==> config.mk <==
export PLATFORM = asap7
export DESIGN_NAME = led_pwm_ctrl
export DESIGN_NICKNAME = d
export VERILOG_FILES = /design/src/rtl/led_pwm_ctrl.sv
export SDC_FILE = /design/constraint.sdc
export NUM_CORES = 1
export LEC_CHECK = 0
export BUFFER_PORTS_ARGS = -buffer_cell BUFx3_ASAP7_75t_R
export CAP_MARGIN = 20
export CORE_MARGIN = 1.2
export CORE_UTILIZATION = 50
export CORNER = BC
export CTS_BUF_LIST = BUFx2_ASAP7_75t_R BUFx4_ASAP7_75t_R BUFx8_ASAP7_75t_R
export DETAILED_ROUTE_END_ITERATION = 16
export GPL_TIMING_DRIVEN = 0
export PLACE_DENSITY = 0.83
export RECOVER_POWER = 25
export SETUP_SLACK_MARGIN = 50.0
export SYNTH_ARGS = -nofsm -noshare
export SYNTH_HDL_FRONTEND = slang
export SYNTH_SLANG_ARGS = --single-unit
==> constraint.sdc <==
# times in ps, capacitances in fF
create_clock -name clk -period 270 [get_ports clk]
set_input_delay 27 -clock clk [delete_from_list [all_inputs] [get_ports clk]]
set_output_delay 27 -clock clk [all_outputs]
set_load 0.5 [all_outputs]
==> src/rtl/led_pwm_ctrl.sv <==
// led_pwm_ctrl: multi-channel PWM LED driver with an Avalon-MM slave register
// interface. A shared prescaler and period counter are compared against
// per-channel duty values. Duty writes land in shadow registers and are copied
// to the active set only at a period wrap (or continuously while disabled), so
// a duty change never cuts a period short.
//
// Optional feature macro: LED_PWM_CTRL_IRQ_EN adds the STATUS register
// (bit0 PEND sticky wrap flag, write-1-to-clear; bit1 IE) and the irq output.
//
// Ports:
//   clk, reset_n          single clock, asynchronous active-low reset
//   address               word address (0 CTRL, 1 PRESCALE, 2 PERIOD, 3 CH_EN,
//                         4 STATUS, 8+n DUTY[n])
//   chipselect, write_n   write when chipselect & ~write_n
//   writedata/readdata    32-bit data; readdata is combinational from address
//   out_port              registered PWM outputs, one per channel
//   irq                   registered PEND & IE (only with LED_PWM_CTRL_IRQ_EN)

// Per-channel slice: duty shadow, active copy and registered output.
module led_pwm_chan #(
  parameter int CNT_W = 8
) (
  input  logic             clk,
  input  logic             reset_n,
  input  logic             wr_duty,
  input  logic [CNT_W-1:0] wdata,
  input  logic             load,
  input  logic             out_en,
  input  logic             inv,
  input  logic [CNT_W-1:0] cnt,
  output logic [CNT_W-1:0] duty,
  output logic             pwm
);
  logic [CNT_W-1:0] active;

  always_ff @(posedge clk or negedge reset_n) begin
    if (!reset_n) begin
      duty   <= '0;
      active <= '0;
      pwm    <= 1'b0;
    end else begin
      if (wr_duty) duty <= wdata;
      // Non-blocking read of duty: a write on a wrap clk transfers the old value.
      if (load) active <= duty;
      pwm <= inv ^ (out_en & (cnt < active));
    end
  end
endmodule

module led_pwm_ctrl #(
  parameter int CHANNELS = 8,
  parameter int CNT_W    = 8,
  parameter int PRESC_W  = 16,
  parameter int ADDR_W   = 4
) (
  input  logic                clk,
  input  logic                reset_n,
  input  logic [ADDR_W-1:0]   address,
  input  logic                chipselect,
  input  logic                write_n,
  input  logic [31:0]         writedata,
  output logic [31:0]         readdata,
  output logic [CHANNELS-1:0] out_port
`ifdef LED_PWM_CTRL_IRQ_EN
  ,
  output logic                irq
`endif
);
  logic                               wr;
  logic                               en, inv;
  logic [PRESC_W-1:0]                 prescale, presc_cnt;
  logic [CNT_W-1:0]                   period, cnt;
  logic [CHANNELS-1:0]                ch_en;
  logic [CHANNELS-1:0][CNT_W-1:0]     duty_sh;
  logic                               tick, wrap, load;
  logic                               unused_ok;

  assign wr        = chipselect & ~write_n;
  assign unused_ok = &{1'b0, writedata};
  // >= compares let a shrunk limit take effect on the very next evaluation.
  assign tick = en & (presc_cnt >= prescale);
  assign wrap = tick & (cnt >= period);
  // While disabled the active copies track the shadows every cycle.
  assign load = ~en | wrap;

  always_ff @(posedge clk or negedge reset_n) begin
    if (!reset_n) begin
      en        <= 1'b0;
      inv       <= 1'b0;
      prescale  <= '0;
      period    <= '0;
      ch_en     <= '0;
      presc_cnt <= '0;
      cnt       <= '0;
    end else begin
      if (wr && address == ADDR_W'(0)) {inv, en} <= writedata[1:0];
      if (wr && address == ADDR_W'(1)) prescale <= writedata[PRESC_W-1:0];
      if (wr && address == ADDR_W'(2)) period   <= writedata[CNT_W-1:0];
      if (wr && address == ADDR_W'(3)) ch_en    <= writedata[CHANNELS-1:0];
      if (!en) begin
        presc_cnt <= '0;
        cnt       <= '0;
      end else if (tick) begin
        presc_cnt <= '0;
        cnt       <= wrap ? '0 : cnt + 1'b1;
      end else begin
        presc_cnt <= presc_cnt + 1'b1;
      end
    end
  end

  for (genvar n = 0; n < CHANNELS; n++) begin : g_ch
    led_pwm_chan #(.CNT_W(CNT_W)) u_ch (
      .clk     (clk),
      .reset_n (reset_n),
      .wr_duty (wr && address == ADDR_W'(8 + n)),
      .wdata   (writedata[CNT_W-1:0]),
      .load    (load),
      .out_en  (en & ch_en[n]),
      .inv     (inv),
      .cnt     (cnt),
      .duty    (duty_sh[n]),
      .pwm     (out_port[n])
    );
  end

`ifdef LED_PWM_CTRL_IRQ_EN
  logic pend, ie, pend_nxt, ie_nxt;

  always_comb begin
    pend_nxt = pend;
    ie_nxt   = ie;
    if (wr && address == ADDR_W'(4)) begin
      if (writedata[0]) pend_nxt = 1'b0;
      ie_nxt = writedata[1];
    end
    // Set after clear so a wrap on the clearing clk keeps PEND.
    if (wrap) pend_nxt = 1'b1;
  end

  // irq registered from next-state so it follows a clear on the same edge.
  always_ff @(posedge clk or negedge reset_n) begin
    if (!reset_n) begin
      pend <= 1'b0;
      ie   <= 1'b0;
      irq  <= 1'b0;
    end else begin
      pend <= pend_nxt;
      ie   <= ie_nxt;
      irq  <= pend_nxt & ie_nxt;
    end
  end
`endif

  always_comb begin
    readdata = '0;
    case (address)
      ADDR_W'(0): readdata = {30'b0, inv, en};
      ADDR_W'(1): readdata = 32'(prescale);
      ADDR_W'(2): readdata = 32'(period);
      ADDR_W'(3): readdata = 32'(ch_en);
`ifdef LED_PWM_CTRL_IRQ_EN
      ADDR_W'(4): readdata = {30'b0, ie, pend};
`endif
      default: begin
        for (int n = 0; n < CHANNELS; n++)
          if (address == ADDR_W'(8 + n)) readdata = 32'(duty_sh[n]);
      end
    endcase
  end
endmodule

==> results of run 1 <==
-- path summary, 6_finish.rpt --
kind,start,slack (ps),to,cells past startpoint
min reg2reg,g_ch[2].u_ch.duty[5],39,g_ch[2].u_ch.active[5],1
min,writedata[1],1,period[1],4
min in group asynchronous,reset_n,35,g_ch[5].u_ch.duty[2],4
max,prescale[15],-10,cnt[3],10
max in group asynchronous,reset_n,46,g_ch[7].u_ch.active[0],5
max reg2reg,prescale[15],-10,cnt[3],10
-- routing by layer --
metal | share of wire [%] | GRT usage, % | vias up
M1 | - | - | 4008
M5 | 2.6 | 2.65 | 8
M6 | 0.098 | 0 | 2
M7 | 0.025 | 0 | -
M2 | 30 | 27.3 | 6542
M4 | 15 | 3.42 | 122
M3 | 52 | 26.8 | 1053
-- cell usage in the layout, fill, tap and decap left out, types with 60 or more instances in the layout --
cell type      n
DFFASRHQNx1  194
AND2x4        70
OA21x2        66
AOI21x1       66
NAND2x1       85
AO21x1        60
TIEHIx1      194
BUFx3        110
BUFx2        106
-- layout make-up --
type	instances	area [um^2]	share of cell area [%]
clock buffer	19	3.15	1.61
multi-input combinational	668	75.1	38.5
inverter	53	2.60	1.33
tie	210	9.19	4.71
timing repair buffer	164	15.6	8.00
buffer	91	9.48	4.86
sequential	194	73.5	37.7
clock inverter	13	2.67	1.37
tap	128	3.73	1.91
-- registers in the layout, indices dropped and copies added, names as in the netlist --
name              count
prescale             16
cnt                   8
g_ch.u_ch.duty       64
period                8
presc_cnt            16
ch_en                 8
g_ch.u_ch.active     64
g_ch.u_ch.pwm         8
en                    1
inv                   1
-- worst reg2reg max path: stages, from the launching register on --
cell and delay (ps):
DFFASRHQNx1 44, BUFx6f 16, AND2x4 14, OA222x2 25
AND4x1 30, OAI21x1 12, AND2x2 17, AO221x2 33
BUFx12f 18, BUFx12f 32, OA211x2 32
-- per-stage QoR --
stage	instances	util [%]	instance area [um^2]
after floorplan	1216	-	168
after global routing	1540	64.7	195
final	1540	64.7	195
after detailed placement	1393	58.7	177
after CTS	1506	63.5	191
after global placement	1390	58.4	176
-- timing repair --
action | in CTS | in global routing
hold buffers | 42 | 1
resized for setup | 62 | 23
pin swaps | 12 | 25
gates cloned | 9 | 0
endpoints found under the hold margin | 83 | 1
setup endpoints to repair | 104 | 104
setup buffers | 30 | 33
-- kinds of logic (layout without fill, tap and decap cells) --
kind of cell             count (synthesis)  count (layout)  synth area share (%)
flip-flops                             194             194                  48.0
AND/OR/NAND/NOR                        324             324                  19.0
other                                    2             210                0.0571
buffers and inverters                  144             340                  5.84
XOR/XNOR                                30              30                  3.15
adder cells (fa/ha/maj)                 20              20                  1.71
AO/OA/AOI/OAI                          294             294                  22.2
-- power by group through the flow --
| stage | logic (mW) | clock network (mW) | registers (mW) |
|---|---|---|---|
| 3_3_place_gp | 1.81 | 0 | 1.85 |
| 2_1_floorplan | 1.62 | 0 | 1.77 |
| 6_report | 2.12 | 0.781 | 1.82 |
| 4_1_cts | 2.00 | 0.778 | 1.81 |
| 3_5_place_dp | 1.84 | 0 | 1.85 |
| 5_1_grt | 2.18 | 0.806 | 1.83 |
==> impl_metrics.yaml, run 1 <==
critical_path:
  endpoint_kind: "flip-flop"
  cp.arrival_ps: 335
  path_cells: "BUFx6f > AND2x4 > OA222x2 > AND4x1 > OAI21x1 > AND2x2 > AO221x2 > BUFx12f > BUFx12f > OA211x2"
  crit_top_cell: "BUFx12f"
  cp_max_fo: 10
  critPathMaxStageDelay_ps: 44
  crit_family: "compound AO/OA/AOI/OAI gates"
  crit_type: "flip-flop to flip-flop"
  startpoint_type: "flip-flop"
  critical_path_required_ps: 325
  crit_slowest_cell: "DFFASRHQNx1"
  worst-path-buf-inv: 3
route:
  ant_nets: 0
  viasPerCell: 7.62
  vias: 11735
  wl_per_cell_um: 2.65
  m3WireLength_mm: 2.14
  dr_wl_m4_um: 614
  drc: 0
  drt_iter0_drc: 267
  drt-m2-wl_mm: 1.21
  drt_wl_total_mm: 4.07
  first_pass_iters: 5
power:
  p_per_area_nw_per_um2: 24200
  p_leak_nw: 119
  switchingPower_mw: 1.62
  pwr-share-clk_pct: 16.6
  internal_power_mw: 3.10
  vdd_drop_max_uv: 7250
  fin_total_pwr_mw: 4.71
  power_frac_comb_pct: 44.9
  swShare_pct: 34.3
  seqPwrFrac_pct: 38.5
layout:
  diodes: 0
  layout.nets: 1439
  fillers: 1369
  drive_above_1_share_pct: 42.4
  syn_to_final_growth_pct: 27.3
place:
  place_congestion: 0.608
  dp_hpwl_mm: 2.73
  portBuffers: 46
  pre_cts_ws_ps: -15.5
clock_network:
  htree_levels: 4
  clock_sinks: 194
  root_buffer: "BUFx4"
  cts_buffers: 17
  clockBufferDepth: 2
  clk_latency_ps: 65
  cts.clk_slew.worst_paths_ps: 19
  cts_tree: "built"
global_routing:
  grt_max_degree: 75
  grt_pass1_vias: 10192
  grt_util_all_layers_pct: 12.4
  grt_overflow_total: 0
  grt_pass1_wl_mm: 5.89
sta:
  slew_violations: 0
  timing.final.crit_share_pct: 104
  final-hold-violation-count: 0
  fin_ws_ps: -10.4
  finalCriticalPeriod_ps: 280
  rsz0062_at_grt: "yes"
  tightest_slew_ps: 285
  holdWs_ps: 1.19
  slew_headroom_pct: 11.0
  clock_skew_ps: 6.76
  fin_setup_tns_ps: -314
  max_freq_mhz: 3570
  setup_viol: 65
logic_synthesis:
  synth_ff_type: "DFFASRHQNx1"
  avgSynthCellArea_um2: 0.152
  synth_common_cells: "DFFASRHQNx1, AND2x2, BUFx2, NAND2x1"
  synth_area_um2: 153
  yosysSeqAreaShare_pct: 48.0
  synth_top_area_share_pct: 48.0
  synth_largest_area_cell: "DFFASRHQNx1"
  syn_inst: 1008
  yosysWarnings: 1
  ys_seq_elements: 194
  synth_async_sr_flop_share_pct: 100
  synth_cell_type_count: 36
  synth.most_common_cell: "DFFASRHQNx1"
  ys_top_cells_by_area: "DFFASRHQNx1, AND2x2, NAND2x1, AOI21x1, OA21x2"
min_path:
  hold_class: "primary input to flip-flop"
floorplanning:
  fp.dieH_um: 19.9
  coreArea_um2: 301
  start_util_pct: 50.9
  fp-row-count: 64
  dieArea_um2: 396
  fp.dieW_um: 19.9
  num_io_pins: 80
run_status:
  violations: "negative setup slack"
  status: "complete, but fails checks"
job:
  maxCapViolations: 0
(Power assumes the default switching activity.)
==> run 2: changes to the inputs <==
--- a/config.mk
+++ b/config.mk
@@ -5,6 +5,7 @@
 export SDC_FILE = /design/constraint.sdc
 export NUM_CORES = 1
 export LEC_CHECK = 0
+export ABC_AREA = 1
 export BUFFER_PORTS_ARGS = -buffer_cell BUFx3_ASAP7_75t_R
 export CAP_MARGIN = 20
 export CORE_MARGIN = 1.2
==> impl_metrics.yaml, run 2 <==
run_status:
  status: "completed"
route:
  drt-m2-wl_mm: 1.37
  viasPerCell: 6.95
  drt_iter0_drc: 370
  dr_wl_m4_um: 657
  m3WireLength_mm: 2.30
  vias: 13701
  ant_nets: 0
  first_pass_iters: 4
  drt_wl_total_mm: 4.45
  wl_per_cell_um: 2.26
  drc: 0
global_routing:
  grt_overflow_total: 0
  grt_pass1_wl_mm: 6.67
  grt_max_degree: 64
  grt_util_all_layers_pct: 11.1
  grt_pass1_vias: 12166
logic_synthesis:
  ys_top_cells_by_area: "DFFASRHQNx1, NOR2x1, NAND2x2, NAND2x1, OAI21x1"
  synth_async_sr_flop_share_pct: 100
  synth_cell_type_count: 35
  synth_largest_area_cell: "DFFASRHQNx1"
  synth.most_common_cell: "INVx1"
  syn_inst: 1409
  synth_ff_type: "DFFASRHQNx1"
  yosysSeqAreaShare_pct: 39.0
  synth_top_area_share_pct: 39.0
  synth_common_cells: "INVx1, DFFASRHQNx1, NOR2x1, NAND2x1, AO21x1"
  yosysWarnings: 1
  synth_area_um2: 188
  avgSynthCellArea_um2: 0.134
  ys_seq_elements: 194
place:
  portBuffers: 47
  place_congestion: 0.624
  dp_cells: 1809
  dp_hpwl_mm: 3.22
clock_network:
  htree_levels: 4
  clock_sinks: 194
  cts.clk_slew.worst_paths_ps: 16
  cts_buffers: 17
  clk_latency_ps: 63
  cts_tree: "built"
  clockBufferDepth: 2
  root_buffer: "BUFx4"
sta:
  timing.final.crit_share_pct: 90.3
  slew_headroom_pct: 24.7
  setup_viol: 0
  fin_setup_tns_ps: 0
  tightest_slew_ps: 241
  clock_skew_ps: 6.13
  max_freq_mhz: 4100
  rsz0062_at_grt: "yes"
  holdWs_ps: 1.27
  finalCriticalPeriod_ps: 244
  final-hold-violation-count: 0
  slew_violations: 0
layout:
  diodes: 0
  top_regs: "g_ch.u_ch.active: 64 flops, g_ch.u_ch.duty: 64 flops"
  final_cells: 1971
  syn_to_final_growth_pct: 20.4
  mostFrequentLayoutCells: "INVx1, DFFASRHQNx1, TIEHIx1, NOR2x1, NAND2x1"
  fin_util_pct: 61.2
  final_common_cell: "INVx1"
  layout.nets: 1856
  drive_above_1_share_pct: 31.0
critical_path:
  reg2reg_from: "presc_cnt[15]"
  endpoint_kind: "flip-flop"
  reg2reg_to: "g_ch[7].u_ch.active[6]"
  worstRegToRegCells: 10
  cp-endpoint: "g_ch[7].u_ch.active[6]"
  crit_slowest_cell: "DFFASRHQNx1"
  cp-startpoint: "presc_cnt[15]"
  rrSetupSlack_ps: 26
  path_cells: "XOR2x2 > NOR2x2 > NAND2x2 > BUFx3 > OAI21x1 > AOI21x1 > BUFx6f > BUFx6f > OAI21x1 > NAND2x2"
  critPathMaxStageDelay_ps: 54
  startpoint_type: "flip-flop"
  crit_type: "flip-flop to flip-flop"
  cp_max_fo: 10
  critical_path_required_ps: 315
  cp.arrival_ps: 289
floorplanning:
  dieArea_um2: 476
  fp.dieH_um: 21.8
  start_util_pct: 50.8
  fp-row-count: 71
  fp.dieW_um: 21.8
  coreArea_um2: 371
  num_io_pins: 80
job:
  maxCapViolations: 0
power:
  p_leak_nw: 130
  vdd_drop_max_uv: 6260
  p_per_area_nw_per_um2: 18200
min_path:
  hold_class: "primary input to flip-flop"
run 2: cell count changes in the layout (fill, tap and decap cells not counted), moves of 29 or more:
cell / delta
INVx1: +151
NOR2x1: +119
NAND2x2: +105
OAI21x1: +85
NAND2x1: +70
AND2x4: -69
OA21x2: -59
AO21x1: +48
OA22x2: -39
BUFx3: +29
run 2: kinds of logic (layout without fill, tap and decap cells):
group                    Yosys count  count (layout)  share of synthesized area (%)
AND/OR/NAND/NOR                  505             505                           27.2
buffers and inverters            326             538                           9.84
AO/OA/AOI/OAI                    301             301                           17.3
flip-flops                       194             194                           39.0
XOR/XNOR                          58              58                           4.95
adder cells (fa/ha/maj)           23              23                           1.60
other                              2             210                         0.0464
run 2: cell type report:
cell class,instances,area (um^2)
tie cells,210,9.19
fillers,1657,144
multi-input cells,887,97.2
clock inverters,12,1.20
flip-flops and latches,194,73.5
clock buffers,20,3.22
repair buffers,180,17.2
well taps,142,4.14
plain buffers,96,10.4
inverters,230,10.7
run 2: power by group:
group	internal (mW)	leakage [nW]	switching [mW]
sequential	1.18	21.1	0.155
clock	0.329	3.46	0.407
combinational	0.887	106	1.16
run 2: layer usage:
| layer | track usage (%) | part of all wire, % |
|---|---|---|
| M3 | 23.2 | 52 |
| M7 | 0 | 0 |
| M4 | 2.57 | 15 |
| M6 | 0 | 0 |
| M5 | 2.53 | 2.9 |
| M2 | 25.7 | 31 |
run 2: critical path: cells and delay by family, from the launching register on:
kind	cells	cell delay [ps]
and+or+nand+nor	3	35
DFF	1	54
xor gates and xnor gates	1	32
AOI/OAI and AO/OA	3	37
buffers and inverters	3	58
run 2: how the worst min path moves through the flow:
stage	from	slack, ps	cells after the start	endpoint
floorplan	reset_n	10	0	ch_en[0]
global placement	writedata[11]	43	2	prescale[11]
detailed placement	writedata[11]	43	2	prescale[11]
CTS	writedata[4]	2	5	g_ch[1].u_ch.duty[4]
global route	writedata[7]	0.1	5	g_ch[0].u_ch.duty[7]
finish	writedata[7]	1	5	g_ch[0].u_ch.duty[7]
run 2: per-stage QoR:
stage	setup WS (ps)	total power, mW	cell area (um^2)
after floorplan	50.3	2.86	198
after global placement	8.25	3.10	206
after detailed placement	8.95	3.13	207
after CTS	33.2	4.03	223
after global routing	23.6	4.25	227
final	26.2	4.13	227
run 2: repair_timing:
action,CTS,global route
hold buffers,32,1
resized for setup,94,51
endpoints found under the hold margin,57,1
setup endpoints to repair,103,96
cloned,6,4
setup buffers,61,26
pin swaps,23,32
==> run 3: changes to the inputs <==
--- a/config.mk
+++ b/config.mk
@@ -9,12 +9,13 @@
 export BUFFER_PORTS_ARGS = -buffer_cell BUFx3_ASAP7_75t_R
 export CAP_MARGIN = 20
 export CORE_MARGIN = 1.2
-export CORE_UTILIZATION = 50
+export CORE_UTILIZATION = 55
 export CORNER = BC
-export CTS_BUF_LIST = BUFx2_ASAP7_75t_R BUFx4_ASAP7_75t_R BUFx8_ASAP7_75t_R
+export CTS_BUF_LIST = BUFx4_ASAP7_75t_R BUFx8_ASAP7_75t_R
+export CTS_CLUSTER_DIAMETER = 50
 export DETAILED_ROUTE_END_ITERATION = 16
 export GPL_TIMING_DRIVEN = 0
-export PLACE_DENSITY = 0.83
+export PLACE_DENSITY = 0.89
 export RECOVER_POWER = 25
 export SETUP_SLACK_MARGIN = 50.0
 export SYNTH_ARGS = -nofsm -noshare
==> impl_metrics.yaml, run 3 (synthesized netlist as in run 2, its figures left out) <==
critical_path:
  endpoint_kind: "flip-flop"
  crit_type: "flip-flop to flip-flop"
  startpoint_type: "flip-flop"
  cp.arrival_ps: 298
  cp_max_fo: 10
  critical_path_required_ps: 315
job:
  maxCapViolations: 0
route:
  first_pass_iters: 4
  vias: 14227
  wl_per_cell_um: 2.39
  ant_nets: 0
  drt_iter0_drc: 345
  viasPerCell: 7.21
  drt_wl_total_mm: 4.72
  drc: 0
floorplanning:
  num_io_pins: 80
  fp.dieH_um: 20.9
  start_util_pct: 56.6
  coreArea_um2: 333
  dieArea_um2: 437
  fp-row-count: 67
  fp.dieW_um: 20.9
global_routing:
  grt_util_all_layers_pct: 12.5
  grt_pass1_vias: 12430
  grt_max_degree: 73
  grt_pass1_wl_mm: 6.82
  grt_overflow_total: 0
sta:
  max_freq_mhz: 3950
  setup_viol: 0
  final-hold-violation-count: 0
  clock_skew_ps: 9.33
  holdWs_ps: 1.42
  tightest_slew_ps: 266
  timing.final.crit_share_pct: 93.9
  slew_violations: 0
  slew_headroom_pct: 16.9
  fin_setup_tns_ps: 0
  rsz0062_at_grt: "yes"
  finalCriticalPeriod_ps: 253
power:
  swShare_pct: 41.8
  vdd_drop_max_uv: 6860
  power_frac_comb_pct: 50.6
  pwr-share-clk_pct: 17.3
  seqPwrFrac_pct: 32.1
  internal_power_mw: 2.44
  p_leak_nw: 132
  p_per_area_nw_per_um2: 18400
  switchingPower_mw: 1.76
min_path:
  hold_class: "primary input to flip-flop"
clock_network:
  clockBufferDepth: 2
  cts_tree: "built"
  clock_sinks: 194
  cts_buffers: 17
  cts.clk_slew.worst_paths_ps: 16
  root_buffer: "BUFx4"
  clk_latency_ps: 66
  htree_levels: 4
layout:
  drive_above_1_share_pct: 31.6
  top_regs: "g_ch.u_ch.active: 64 flops, g_ch.u_ch.duty: 64 flops"
  mostFrequentLayoutCells: "INVx1, DFFASRHQNx1, TIEHIx1, NOR2x1, NAND2x1"
  syn_to_final_growth_pct: 21.0
  diodes: 0
  final_common_cell: "INVx1"
  layout.nets: 1867
  fillers: 1320
place:
  portBuffers: 47
  place_congestion: 0.623
  dp_hpwl_mm: 3.20
run_status:
  status: "completed"
run 3: changes by cell type in the layout (fill, tap and decap cells not counted), moves of 2 or more:
cell | previous run | this run
NAND2x2 | 111 | 114
BUFx4f | 1 | 4
NAND2x1 | 155 | 152
BUFx12f | 19 | 21
BUFx2 | 94 | 88
INVx5 | 3 | 1
BUFx3 | 139 | 150
run 3: worst max-delay path, cell delays in order, from the launching register on:
cell and delay [ps]:
DFFASRHQNx1 58, XOR2x2 34, NOR2x1 13, NAND2x2 19
NOR2x2 13, AOI21x1 16, BUFx6f 19, BUFx12f 21
OAI21x1 11, NAND2x2 10
run 3: what timing repair did:
item | 4_1_cts | 5_1_grt
setup endpoints to repair | 102 | 97
pin swaps | 29 | 45
setup buffers | 56 | 41
gates cloned | 11 | 3
hold buffers | 31 | 0
gates resized for setup | 112 | 59
endpoints found under the hold margin | 77 | 0
run 3: metal layers:
metal / routed length [um] / track usage (%) / share of wire [%]
M3: 2470 / 27.2 / 52
M4: 799 / 2.37 / 17
M6: 1 / 0 / 0.021
M7: 0 / 0 / 0
M5: 144 / 2.96 / 3.1
M2: 1300 / 28.4 / 28
run 3: layout make-up:
cell class / instances / area [um^2] / share of cell area [%]
Clock buffer: 20 / 3.28 / 1.44
Inverter: 230 / 10.8 / 4.74
Buffer: 96 / 10.8 / 4.72
Tap cell: 134 / 3.91 / 1.71
Clock inverter: 10 / 0.758 / 0.333
Timing Repair Buffer: 191 / 18.3 / 8.01
Tie cell: 210 / 9.19 / 4.03
Multi-Input combinational cell: 887 / 97.4 / 42.7
Sequential cell: 194 / 73.5 / 32.3
run 3: worst paths after layout:
kind / slack [ps] / to / cells past startpoint / startpoint
max in group asynchronous: 75 / g_ch[2].u_ch.active[2] / 4 / reset_n
worst min register to register: 45 / g_ch[1].u_ch.active[0] / 3 / g_ch[1].u_ch.active[0]
min in group asynchronous: 11 / prescale[14] / 3 / reset_n
worst max-delay path: 17 / g_ch[0].u_ch.active[3] / 9 / presc_cnt[12]
worst min-delay path: 1 / g_ch[0].u_ch.duty[7] / 5 / writedata[7]
worst max register to register: 17 / g_ch[0].u_ch.active[3] / 9 / presc_cnt[12]
run 3: per-stage QoR:
step / total power [mW] / util [%] / worst slack (ps) / instance area [um^2] / cells
6_report: 4.20 / 68.4 / 16.6 / 228 / 1972
5_1_grt: 4.30 / 68.4 / 18.9 / 228 / 1972
4_1_cts: 4.04 / 66.7 / 34.3 / 222 / 1928
3_5_place_dp: 3.13 / 61.9 / 9.91 / 206 / 1800
3_3_place_gp: 3.09 / 61.7 / 12.2 / 206 / 1798
2_1_floorplan: 2.86 / - / 50.3 / 198 / 1617
run 3: power groups by stage:
| stage | clock network (mW) | logic [mW] | registers (mW) |
|---|---|---|---|
| 5_1_grt | 0.748 | 2.19 | 1.36 |
| 2_1_floorplan | 0 | 1.51 | 1.34 |
| 6_report | 0.727 | 2.13 | 1.35 |
| 3_3_place_gp | 0 | 1.73 | 1.36 |
| 4_1_cts | 0.715 | 1.98 | 1.34 |
| 3_5_place_dp | 0 | 1.76 | 1.36 |
